**config.mk**
```make
export PLATFORM = asap7
export DESIGN_NAME = stack_unit
export DESIGN_NICKNAME = d
export VERILOG_FILES = /design/src/rtl/stack_unit.sv
export SDC_FILE = /design/constraint.sdc
export NUM_CORES = 1
export LEC_CHECK = 0
export ABC_CLOCK_PERIOD_IN_PS = 690
export BUFFER_PORTS_ARGS = -buffer_cell BUFx2_ASAP7_75t_R
export CORE_MARGIN = 0.5
export CORE_UTILIZATION = 38
export CORNER = WC
export CTS_CLUSTER_DIAMETER = 40
export DETAILED_ROUTE_END_ITERATION = 10
export MAX_ROUTING_LAYER = M5
export SLEW_MARGIN = 20
export SYNTH_ARGS = -nofsm -noshare
export SYNTH_HDL_FRONTEND = slang
export SYNTH_SLANG_ARGS = --single-unit
```
**constraint.sdc**
```tcl
# times in ps, capacitances in fF
create_clock -name clk -period 690 [get_ports clk]
set_input_delay 34.5 -clock clk [delete_from_list [all_inputs] [get_ports clk]]
set_output_delay 34.5 -clock clk [all_outputs]
set_load 5 [all_outputs]
```
**src/rtl/stack_unit.sv**
```systemverilog
// stack_unit: hardware stack sequencer for PUSH/POP/CALL/RET.
// Each operation works on a descending stack in an external memory and
// returns the updated SP to register-file entry R3.
// Optional feature: define STACK_GUARD_EN to refuse a push/call at SP=0x00
// or a pop/ret at SP=0xFF, reporting the refusal on stk_err.
module stack_unit #(
    parameter int DATA_W = 8
) (
    input  logic              clk,
    input  logic              rst,
    input  logic              start,
    input  logic [1:0]        op,
    input  logic [DATA_W-1:0] push_data,
    input  logic [DATA_W-1:0] pc_in,
    input  logic [DATA_W-1:0] sp_in,
    input  logic [DATA_W-1:0] mem_rdata,
    output logic              busy,
    output logic              done,
    output logic [DATA_W-1:0] mem_addr,
    output logic [DATA_W-1:0] mem_wdata,
    output logic              mem_we,
    output logic              mem_re,
    output logic              sp_wr_en,
    output logic [DATA_W-1:0] sp_wr_data,
    output logic [DATA_W-1:0] pop_data,
    output logic              pop_valid,
    output logic              pc_load,
    output logic [DATA_W-1:0] pc_out,
    output logic              stk_err
);

    localparam logic [1:0] OP_PUSH = 2'd0;
    localparam logic [1:0] OP_POP  = 2'd1;

    typedef enum logic [1:0] {IDLE, WRITE, RADDR, RDATA} state_t;

    state_t            state_q, state_d;
    logic [1:0]        op_q;
    logic [DATA_W-1:0] opnd_q;
    logic [DATA_W-1:0] sp_q;
    logic [DATA_W-1:0] pop_data_q;
    logic [DATA_W-1:0] pc_q;
    logic              is_wr_op;
    logic              accept;
    logic              guard_hit;
    logic              err_q;

    // SP moves with 8-bit wraparound in both directions
    function automatic logic [DATA_W-1:0] sp_inc(input logic [DATA_W-1:0] s);
        return s + DATA_W'(1);
    endfunction

    function automatic logic [DATA_W-1:0] sp_dec(input logic [DATA_W-1:0] s);
        return s - DATA_W'(1);
    endfunction

    // PUSH and CALL both write the stack; they share op[0]=0
    assign is_wr_op = ~op[0];

    // A request is taken only from a quiet IDLE; a pending refusal blocks it
    assign accept = (state_q == IDLE) && start && !err_q && !rst;

`ifdef STACK_GUARD_EN
    // Refuse operations that would run off either end of the stack
    always_comb begin
        guard_hit = is_wr_op ? (sp_in == '0) : (sp_in == '1);
    end

    // One-cycle refusal marker, reported in the following IDLE cycle
    always_ff @(posedge clk or posedge rst) begin
        if (rst) err_q <= 1'b0;
        else     err_q <= accept && guard_hit;
    end
`else
    assign guard_hit = 1'b0;
    assign err_q     = 1'b0;
`endif

    // State register, returns to IDLE immediately on reset
    always_ff @(posedge clk or posedge rst) begin
        if (rst) state_q <= IDLE;
        else     state_q <= state_d;
    end

    // Operation context captured at accept; later sp_in changes are ignored
    always_ff @(posedge clk) begin
        if (accept) begin
            op_q   <= op;
            opnd_q <= (op == OP_PUSH) ? push_data : pc_in;
            sp_q   <= sp_in;
        end
    end

    // Popped values are held until the next result of the same kind
    always_ff @(posedge clk or posedge rst) begin
        if (rst) begin
            pop_data_q <= '0;
            pc_q       <= '0;
        end else if (state_q == RDATA) begin
            if (op_q == OP_POP) pop_data_q <= mem_rdata;
            else                pc_q       <= mem_rdata;
        end
    end

    // Next-state and output decode; every strobe defaults low
    always_comb begin
        state_d    = state_q;
        busy       = 1'b0;
        done       = 1'b0;
        mem_addr   = '0;
        mem_wdata  = '0;
        mem_we     = 1'b0;
        mem_re     = 1'b0;
        sp_wr_en   = 1'b0;
        sp_wr_data = '0;
        pop_valid  = 1'b0;
        pc_load    = 1'b0;
        stk_err    = 1'b0;
        pop_data   = pop_data_q;
        pc_out     = pc_q;
        case (state_q)
            IDLE: begin
                if (err_q) begin
                    busy    = 1'b1;
                    done    = 1'b1;
                    stk_err = 1'b1;
                end else if (accept) begin
                    busy = 1'b1;
                    if (!guard_hit) state_d = is_wr_op ? WRITE : RADDR;
                end
            end
            WRITE: begin
                busy       = 1'b1;
                mem_we     = 1'b1;
                mem_addr   = sp_q;
                mem_wdata  = opnd_q;
                sp_wr_en   = 1'b1;
                sp_wr_data = sp_dec(sp_q);
                done       = 1'b1;
                state_d    = IDLE;
            end
            RADDR: begin
                busy       = 1'b1;
                mem_re     = 1'b1;
                mem_addr   = sp_inc(sp_q);
                sp_wr_en   = 1'b1;
                sp_wr_data = sp_inc(sp_q);
                state_d    = RDATA;
            end
            RDATA: begin
                busy = 1'b1;
                done = 1'b1;
                // Present the read data in the same cycle as its strobe
                if (op_q == OP_POP) begin
                    pop_valid = 1'b1;
                    pop_data  = mem_rdata;
                end else begin
                    pc_load = 1'b1;
                    pc_out  = mem_rdata;
                end
                state_d = IDLE;
            end
            default: state_d = IDLE;
        endcase
    end

endmodule

```
==> Yosys cells after proc, flatten, opt, wreduce, memory -nomap -nowiden <==
Index checks and enable logic that the tools add are counted.
{ "totals": {"output_inout_bits": 48, "wordCells": 42, "ff_bits": 36} }
{ "op_classes": {"mux": 21, "n_eq_ne": 5, "addsub": 2, "n_reduce_logical": 8} }
{ "ops": {"columns": ["cell", "n"], "rows": [
  ["8-bit 2-to-1 mux", 6],
  ["8-bit case mux with 2 select lines", 2],
  ["1-bit 2-to-1 mux", 9],
  ["8-bit by 1-bit adder with 8-bit output, second input constant", 1],
  ["8-bit by 1-bit subtractor with 8-bit output, second input constant", 1],
  ["2-bit case mux with 3 select lines", 1],
  ["2-bit by 1-bit equality test with 1-bit output, second input constant", 2],
  ["2-bit equality test, second input constant", 2],
  ["2-bit zero test", 2],
  ["2-bit 2-to-1 mux", 2],
  ["2-bit OR reduction", 2],
  ["3-bit OR reduction", 1],
  ["1-bit logical AND", 2],
  ["2-bit != test, second input constant", 1],
  ["1-bit case mux with 2 select lines", 1],
  ["1-bit zero test", 1]
]} }

==> Longest topological paths before layout <==
{ "logic_depth": {"depth_word": 5, "mapped_depth": 7, "ltp_nobuf": 5} }

==> Least setup slack after synthesis <==
No wires, ideal clock.
{ "synth_timing": {"path_kind": "register -> output", "from": "register state_q[1]", "to": "output mem_addr[2]", "required_time_ps": 655.5, "setup_slack_ps": 285.4, "n_path_buf": 2, "stages_incl_launch_ff": 7, "t_arrival_ps": 370.1, "path_cell_list": "DFFASRHQNx1 -> INVx1 -> NAND2x1 -> INVx1 -> BUFx3 -> AO32x1 -> BUFx2"} }
{ "synth_between": {"elab_chain_cells": 2} }
{ "synth_lines": {"columns": ["element", "line", "source"], "rows": [
  ["start, declared", "37", "state_t state_q, state_d;"],
  ["start signal, assigned", "82", "else state_q <= state_d;"],
  ["2-bit equality test / 2-bit by 1-bit equality test with 1-bit output (equally long branches)", "121", "case (state_q)"],
  ["8-bit case mux with 2 select lines (*)", "121", null],
  ["end, declared", "19", "output logic [DATA_W-1:0] mem_addr,"]
]} }
Mark *: on every way between the ends. The rest lies on a longest branch, timed or not.

==> Worst setup path in the final report <==
{ "layout_timing": {"from": "register state_q[0]", "to": "output sp_wr_data[3]"} }
{ "layout_between": {"elab_chain_cells": 2} }
{ "layout_lines": {"columns": ["element", "line", "source"], "rows": [
  ["2-bit equality test / 2-bit by 1-bit equality test with 1-bit output (equally long branches)", "121", null],
  ["8-bit case mux with 2 select lines (*)", "121", null],
  ["end, declared", "24", "output logic [DATA_W-1:0] sp_wr_data,"]
]} }
Marks and branches as above.

==> impl_metrics.prom <==
# TYPE chip_impl_metric gauge
chip_impl_metric{name="internal-power",unit="W"} 0.000185
chip_impl_metric{name="place.detailed.instances",unit=""} 393
chip_impl_metric{name="detail_route.wirelength",unit="um"} 614
chip_impl_info{name="worst_setup_path_start",value="state_q[0]"} 1
chip_impl_metric{name="finalClockSkew",unit="ps"} 7.97
chip_impl_info{name="setup.worst_path.class",value="flip-flop to primary output"} 1
chip_impl_info{name="yosys.area.top_type",value="DFFASRHQNx1_ASAP7_75t_R"} 1
chip_impl_info{name="rsz0062_at_grt",value="no"} 1
chip_impl_info{name="worstSetupEndpoint",value="sp_wr_data[3]"} 1
chip_impl_metric{name="swShare",unit=""} 0.472
chip_impl_metric{name="number_of_design_rule_violations_left_after_detail_routing",unit=""} 0
chip_impl_metric{name="detail_route.iter0.violations",unit=""} 58
chip_impl_metric{name="timing.final.ws_setup",unit="ps"} 117
chip_impl_metric{name="final_max_slew_viol_count",unit=""} 0
chip_impl_metric{name="count_of_mapped_cells_out_of_synthesis",unit=""} 250
chip_impl_metric{name="clock.fmax",unit="GHz"} 1.74
chip_impl_metric{name="grt_util_all_layers",unit=""} 0.0978
chip_impl_info{name="netlist_top_cells_area",value="DFFASRHQNx1_ASAP7_75t_R 21%, DFFHQNx1_ASAP7_75t_R 17%, NAND2x1_ASAP7_75t_R 6.6%"} 1
chip_impl_metric{name="setup_viol_count_final",unit=""} 0
chip_impl_metric{name="die_width",unit="um"} 10.1
chip_impl_metric{name="antenna_left",unit=""} 0
chip_impl_metric{name="synth.cell_area",unit="um^2"} 31.8
chip_impl_info{name="rr_startpoint",value="state_q[0]"} 1
chip_impl_metric{name="cts_num_sinks",unit=""} 36
chip_impl_metric{name="netlist.area_leader.share",unit=""} 0.215
chip_impl_info{name="tritoncts",value="built"} 1
chip_impl_metric{name="max_cap_violations",unit=""} 0
chip_impl_metric{name="boundaryPins",unit=""} 85
chip_impl_metric{name="cts_post_setup_buffers_inserted",unit=""} 0
chip_impl_metric{name="timing_worst_slew_pin_value",unit="ps"} 236
chip_impl_metric{name="final.min_clock_period",unit="ps"} 573
chip_impl_metric{name="slew-limit-headroom",unit=""} 0.262
chip_impl_metric{name="final_cells",unit=""} 411
chip_impl_metric{name="std_cell_core_area",unit="um^2"} 80.8
chip_impl_metric{name="hpwl",unit="um"} 475
chip_impl_metric{name="cellPowerDensity",unit="mW/mm^2"} 8790
chip_impl_metric{name="gr-total-overflow",unit=""} 0
chip_impl_metric{name="cellLeakagePower",unit="nW"} 433
chip_impl_info{name="clock_tree.root_cell",value="BUFx2_ASAP7_75t_R"} 1
chip_impl_metric{name="cts.htree.levels",unit=""} 2
chip_impl_metric{name="tns",unit="ps"} 0
chip_impl_metric{name="synth_area_per_cell",unit="um^2"} 0.127
chip_impl_metric{name="port-buffer-count",unit=""} 83
chip_impl_metric{name="fp-row-count",unit=""} 33
chip_impl_metric{name="comb_power_share",unit=""} 0.602
chip_impl_metric{name="finalNetCount",unit=""} 381
chip_impl_metric{name="r2r_slack",unit="ps"} 265
chip_impl_metric{name="cts_made_buffers",unit=""} 5
chip_impl_metric{name="power.share.sequential",unit=""} 0.317
chip_impl_info{name="cp-end-kind",value="primary output"} 1
chip_impl_info{name="standard_cell_with_the_maximum_stage_delay_on_the_critical_path",value="DFFASRHQNx1_ASAP7_75t_R"} 1
chip_impl_metric{name="worst_ir_drop_on_vdd",unit="V"} 0.00180
chip_impl_info{name="critPathLaunchType",value="flip-flop"} 1
chip_impl_metric{name="initial_utilization",unit=""} 0.393
chip_impl_info{name="timing.rr.end",value="sp_q[6]"} 1
chip_impl_metric{name="routed_via_density",unit=""} 6.01
chip_impl_metric{name="pin_count_of_the_biggest_net_entering_global_routing",unit=""} 21
chip_impl_metric{name="area_delta_synth_final",unit="%"} 26.0
chip_impl_metric{name="wl_per_cell",unit="um"} 1.49
chip_impl_metric{name="diodes",unit=""} 0
chip_impl_metric{name="max_stage_delay",unit="ps"} 142
chip_impl_metric{name="drive_above_1_share",unit=""} 0.438
chip_impl_metric{name="drt-pass1-iter-count",unit=""} 4
chip_impl_metric{name="timing.final.crit_share",unit=""} 0.831
chip_impl_info{name="outcome",value="finished, final reports clean"} 1
chip_impl_metric{name="worst_r2r_path_depth",unit=""} 3
chip_impl_metric{name="cp_data_required_time",unit="ps"} 656
chip_impl_metric{name="report.final.hold_viol_count",unit=""} 0
chip_impl_metric{name="grt_pass1_vias",unit=""} 2421
chip_impl_metric{name="synth_seq_cells",unit=""} 36
chip_impl_metric{name="insertion_delay",unit="ps"} 77
chip_impl_info{name="timing.hold.worst.class",value="input port to flip-flop"} 1
chip_impl_metric{name="die_area",unit="um^2"} 103
chip_impl_metric{name="sequential_to_total_area_share_from_yosys_stat",unit=""} 0.380
chip_impl_metric{name="grt_pass1_wl",unit="um"} 991
chip_impl_metric{name="die_y",unit="um"} 10.1
chip_impl_metric{name="timing.critical_path.fanout_max",unit=""} 14
chip_impl_info{name="most-common-layout-cells",value="100 x BUFx2_ASAP7_75t_R, 25 x INVx1_ASAP7_75t_R, 24 x NAND2x1_ASAP7_75t_R"} 1
chip_impl_metric{name="worst-endpoint-arrival",unit="ps"} 539
chip_impl_metric{name="ys_warn_count",unit=""} 1
chip_impl_metric{name="yosys.cell_types.count",unit=""} 38
chip_impl_info{name="crit_path_cell_trace",value="INVx2 -> NAND2x2 -> INVx4 -> AO221x1 -> AO22x1 -> BUFx2"} 1
chip_impl_metric{name="clk_path_buf_depth",unit=""} 2
chip_impl_metric{name="vias",unit=""} 2469
chip_impl_info{name="most_frequent_standard_cell_in_the_layout_excluding_fill_and_tap_cells",value="BUFx2_ASAP7_75t_R"} 1
chip_impl_metric{name="pre_cts_ws",unit="ps"} 207
chip_impl_metric{name="clk_pin_slew",unit="ps"} 53
chip_impl_metric{name="place_congestion",unit=""} 0.579
chip_impl_metric{name="clock_power_share",unit=""} 0.082
chip_impl_metric{name="netSwitchingPower",unit="W"} 0.000166
==> timing repair <==
item,CTS,global route
endpoints found under the setup margin,0,0
resized for setup,0,0
endpoints found under the hold margin,16,0
hold buffers,10,0
==> critical path: cells and delay by family, from the launching register on <==
family	cells	cell delay (ps)
simple gates	1	88
buf+inv	3	140
compound gates	2	90
flops	1	142
==> power groups by stage <==
stage	sequential, W	combinational (W)	clock [W]
after floorplan	0.000102	0.000186	0
after global placement	0.000114	0.000211	0
after detailed placement	0.000114	0.000212	0
after CTS	0.000112	0.000213	0.0000291
after global routing	0.000114	0.000221	0.0000306
final	0.000112	0.000212	0.0000287
==> sequential cells by signal (all words and copies together) (netlist names) <==
name / flops
opnd_q: 8
op_q: 2
state_q: 2
sp_q: 8
pop_data_q: 8
pc_q: 8
==> layout make-up <==
cell class	count	area, um^2
clock buffer	7	0.671
sequential	36	12.1
clock inverter	1	0.0729
tap	66	1.92
multi-input combinational	160	16.3
tie	19	0.831
inverter	27	1.24
fill	482	40.8
timing repair buffer	95	6.93
==> how the worst min path moves through the flow <==
stage | start | end | slack, ps | depth (start not counted)
after CTS | sp_in[1] | sp_q[1] | 6 | 3
after global routing | sp_in[1] | sp_q[1] | 0.6 | 3
final | pc_in[7] | opnd_q[7] | 7 | 4
after global placement | mem_rdata[4] | pop_data_q[4] | 77 | 2
after floorplan | op[0] | state_q[0] | 49 | 2
after detailed placement | mem_rdata[4] | pop_data_q[4] | 77 | 2
==> Yosys cell counts <==
| cell | n |
|---|---|
| NAND2x2_ASAP7_75t_R | 1 |
| AO22x2_ASAP7_75t_R | 1 |
| BUFx6f_ASAP7_75t_R | 2 |
| XOR2x2_ASAP7_75t_R | 1 |
| AO32x1_ASAP7_75t_R | 7 |
| AND3x1_ASAP7_75t_R | 6 |
| AND5x1_ASAP7_75t_R | 1 |
| AOI211x1_ASAP7_75t_R | 1 |
| AO221x1_ASAP7_75t_R | 4 |
| OR3x1_ASAP7_75t_R | 5 |
| INVx2_ASAP7_75t_R | 1 |
| OAI21x1_ASAP7_75t_R | 3 |
| NOR2x2_ASAP7_75t_R | 1 |
| XNOR2x2_ASAP7_75t_R | 1 |
| TIELOx1_ASAP7_75t_R | 1 |
| NAND2x1_ASAP7_75t_R | 24 |
| BUFx3_ASAP7_75t_R | 7 |
| DFFASRHQNx1_ASAP7_75t_R | 18 |
| DFFHQNx1_ASAP7_75t_R | 18 |
| XNOR2x1_ASAP7_75t_R | 2 |
| OR5x2_ASAP7_75t_R | 1 |
| OA211x2_ASAP7_75t_R | 10 |
| OR2x2_ASAP7_75t_R | 4 |
| TIEHIx1_ASAP7_75t_R | 1 |
| OR4x1_ASAP7_75t_R | 2 |
| AOI21x1_ASAP7_75t_R | 9 |
| NOR2x1_ASAP7_75t_R | 19 |
| INVx1_ASAP7_75t_R | 25 |
| OAI22x1_ASAP7_75t_R | 2 |
| NAND3x1_ASAP7_75t_R | 1 |
| OR5x1_ASAP7_75t_R | 1 |
| AND2x2_ASAP7_75t_R | 15 |
| BUFx2_ASAP7_75t_R | 16 |
| AND4x1_ASAP7_75t_R | 3 |
| AO21x1_ASAP7_75t_R | 21 |
| INVx4_ASAP7_75t_R | 1 |
| AO22x1_ASAP7_75t_R | 3 |
| OA21x2_ASAP7_75t_R | 11 |
==> logic make-up (layout without fill, tap and decap cells) <==
logic type	Yosys count	in the layout	synth area share
AOI/OAI and AO/OA	72	72	0.250
DFF	36	36	0.380
xor gates and xnor gates	4	4	0.0211
buffers and inverters	52	130	0.104
and+or+nand+nor	84	84	0.243
other	2	19	0.00275
==> per-stage QoR <==
step	util	hold slack, ps	instance area (um^2)	total power [W]
final	0.495	7.33	40.1	0.000352
after global routing	0.495	0.577	40.1	0.000365
after CTS	0.495	5.77	40.1	0.000354
after detailed placement	0.477	77.2	38.6	0.000326
after global placement	0.477	76.8	38.6	0.000325
after floorplan	-	49.3	32.5	0.000289
==> per-layer routing <==
metal / share of wire / routed length, um / GRT usage / vias to the layer above
M2: 0.41 / 253 / 0.177 / 1261
M6: 0 / 0 / - / 0
M1: - / - / - / 1002
M7: 0 / 0 / - / -
M5: 0.057 / 35 / 0.0266 / 0
M4: 0.081 / 50 / 0.0252 / 53
M3: 0.45 / 275 / 0.141 / 153
Note: power is estimated with default switching activity, not from simulation.
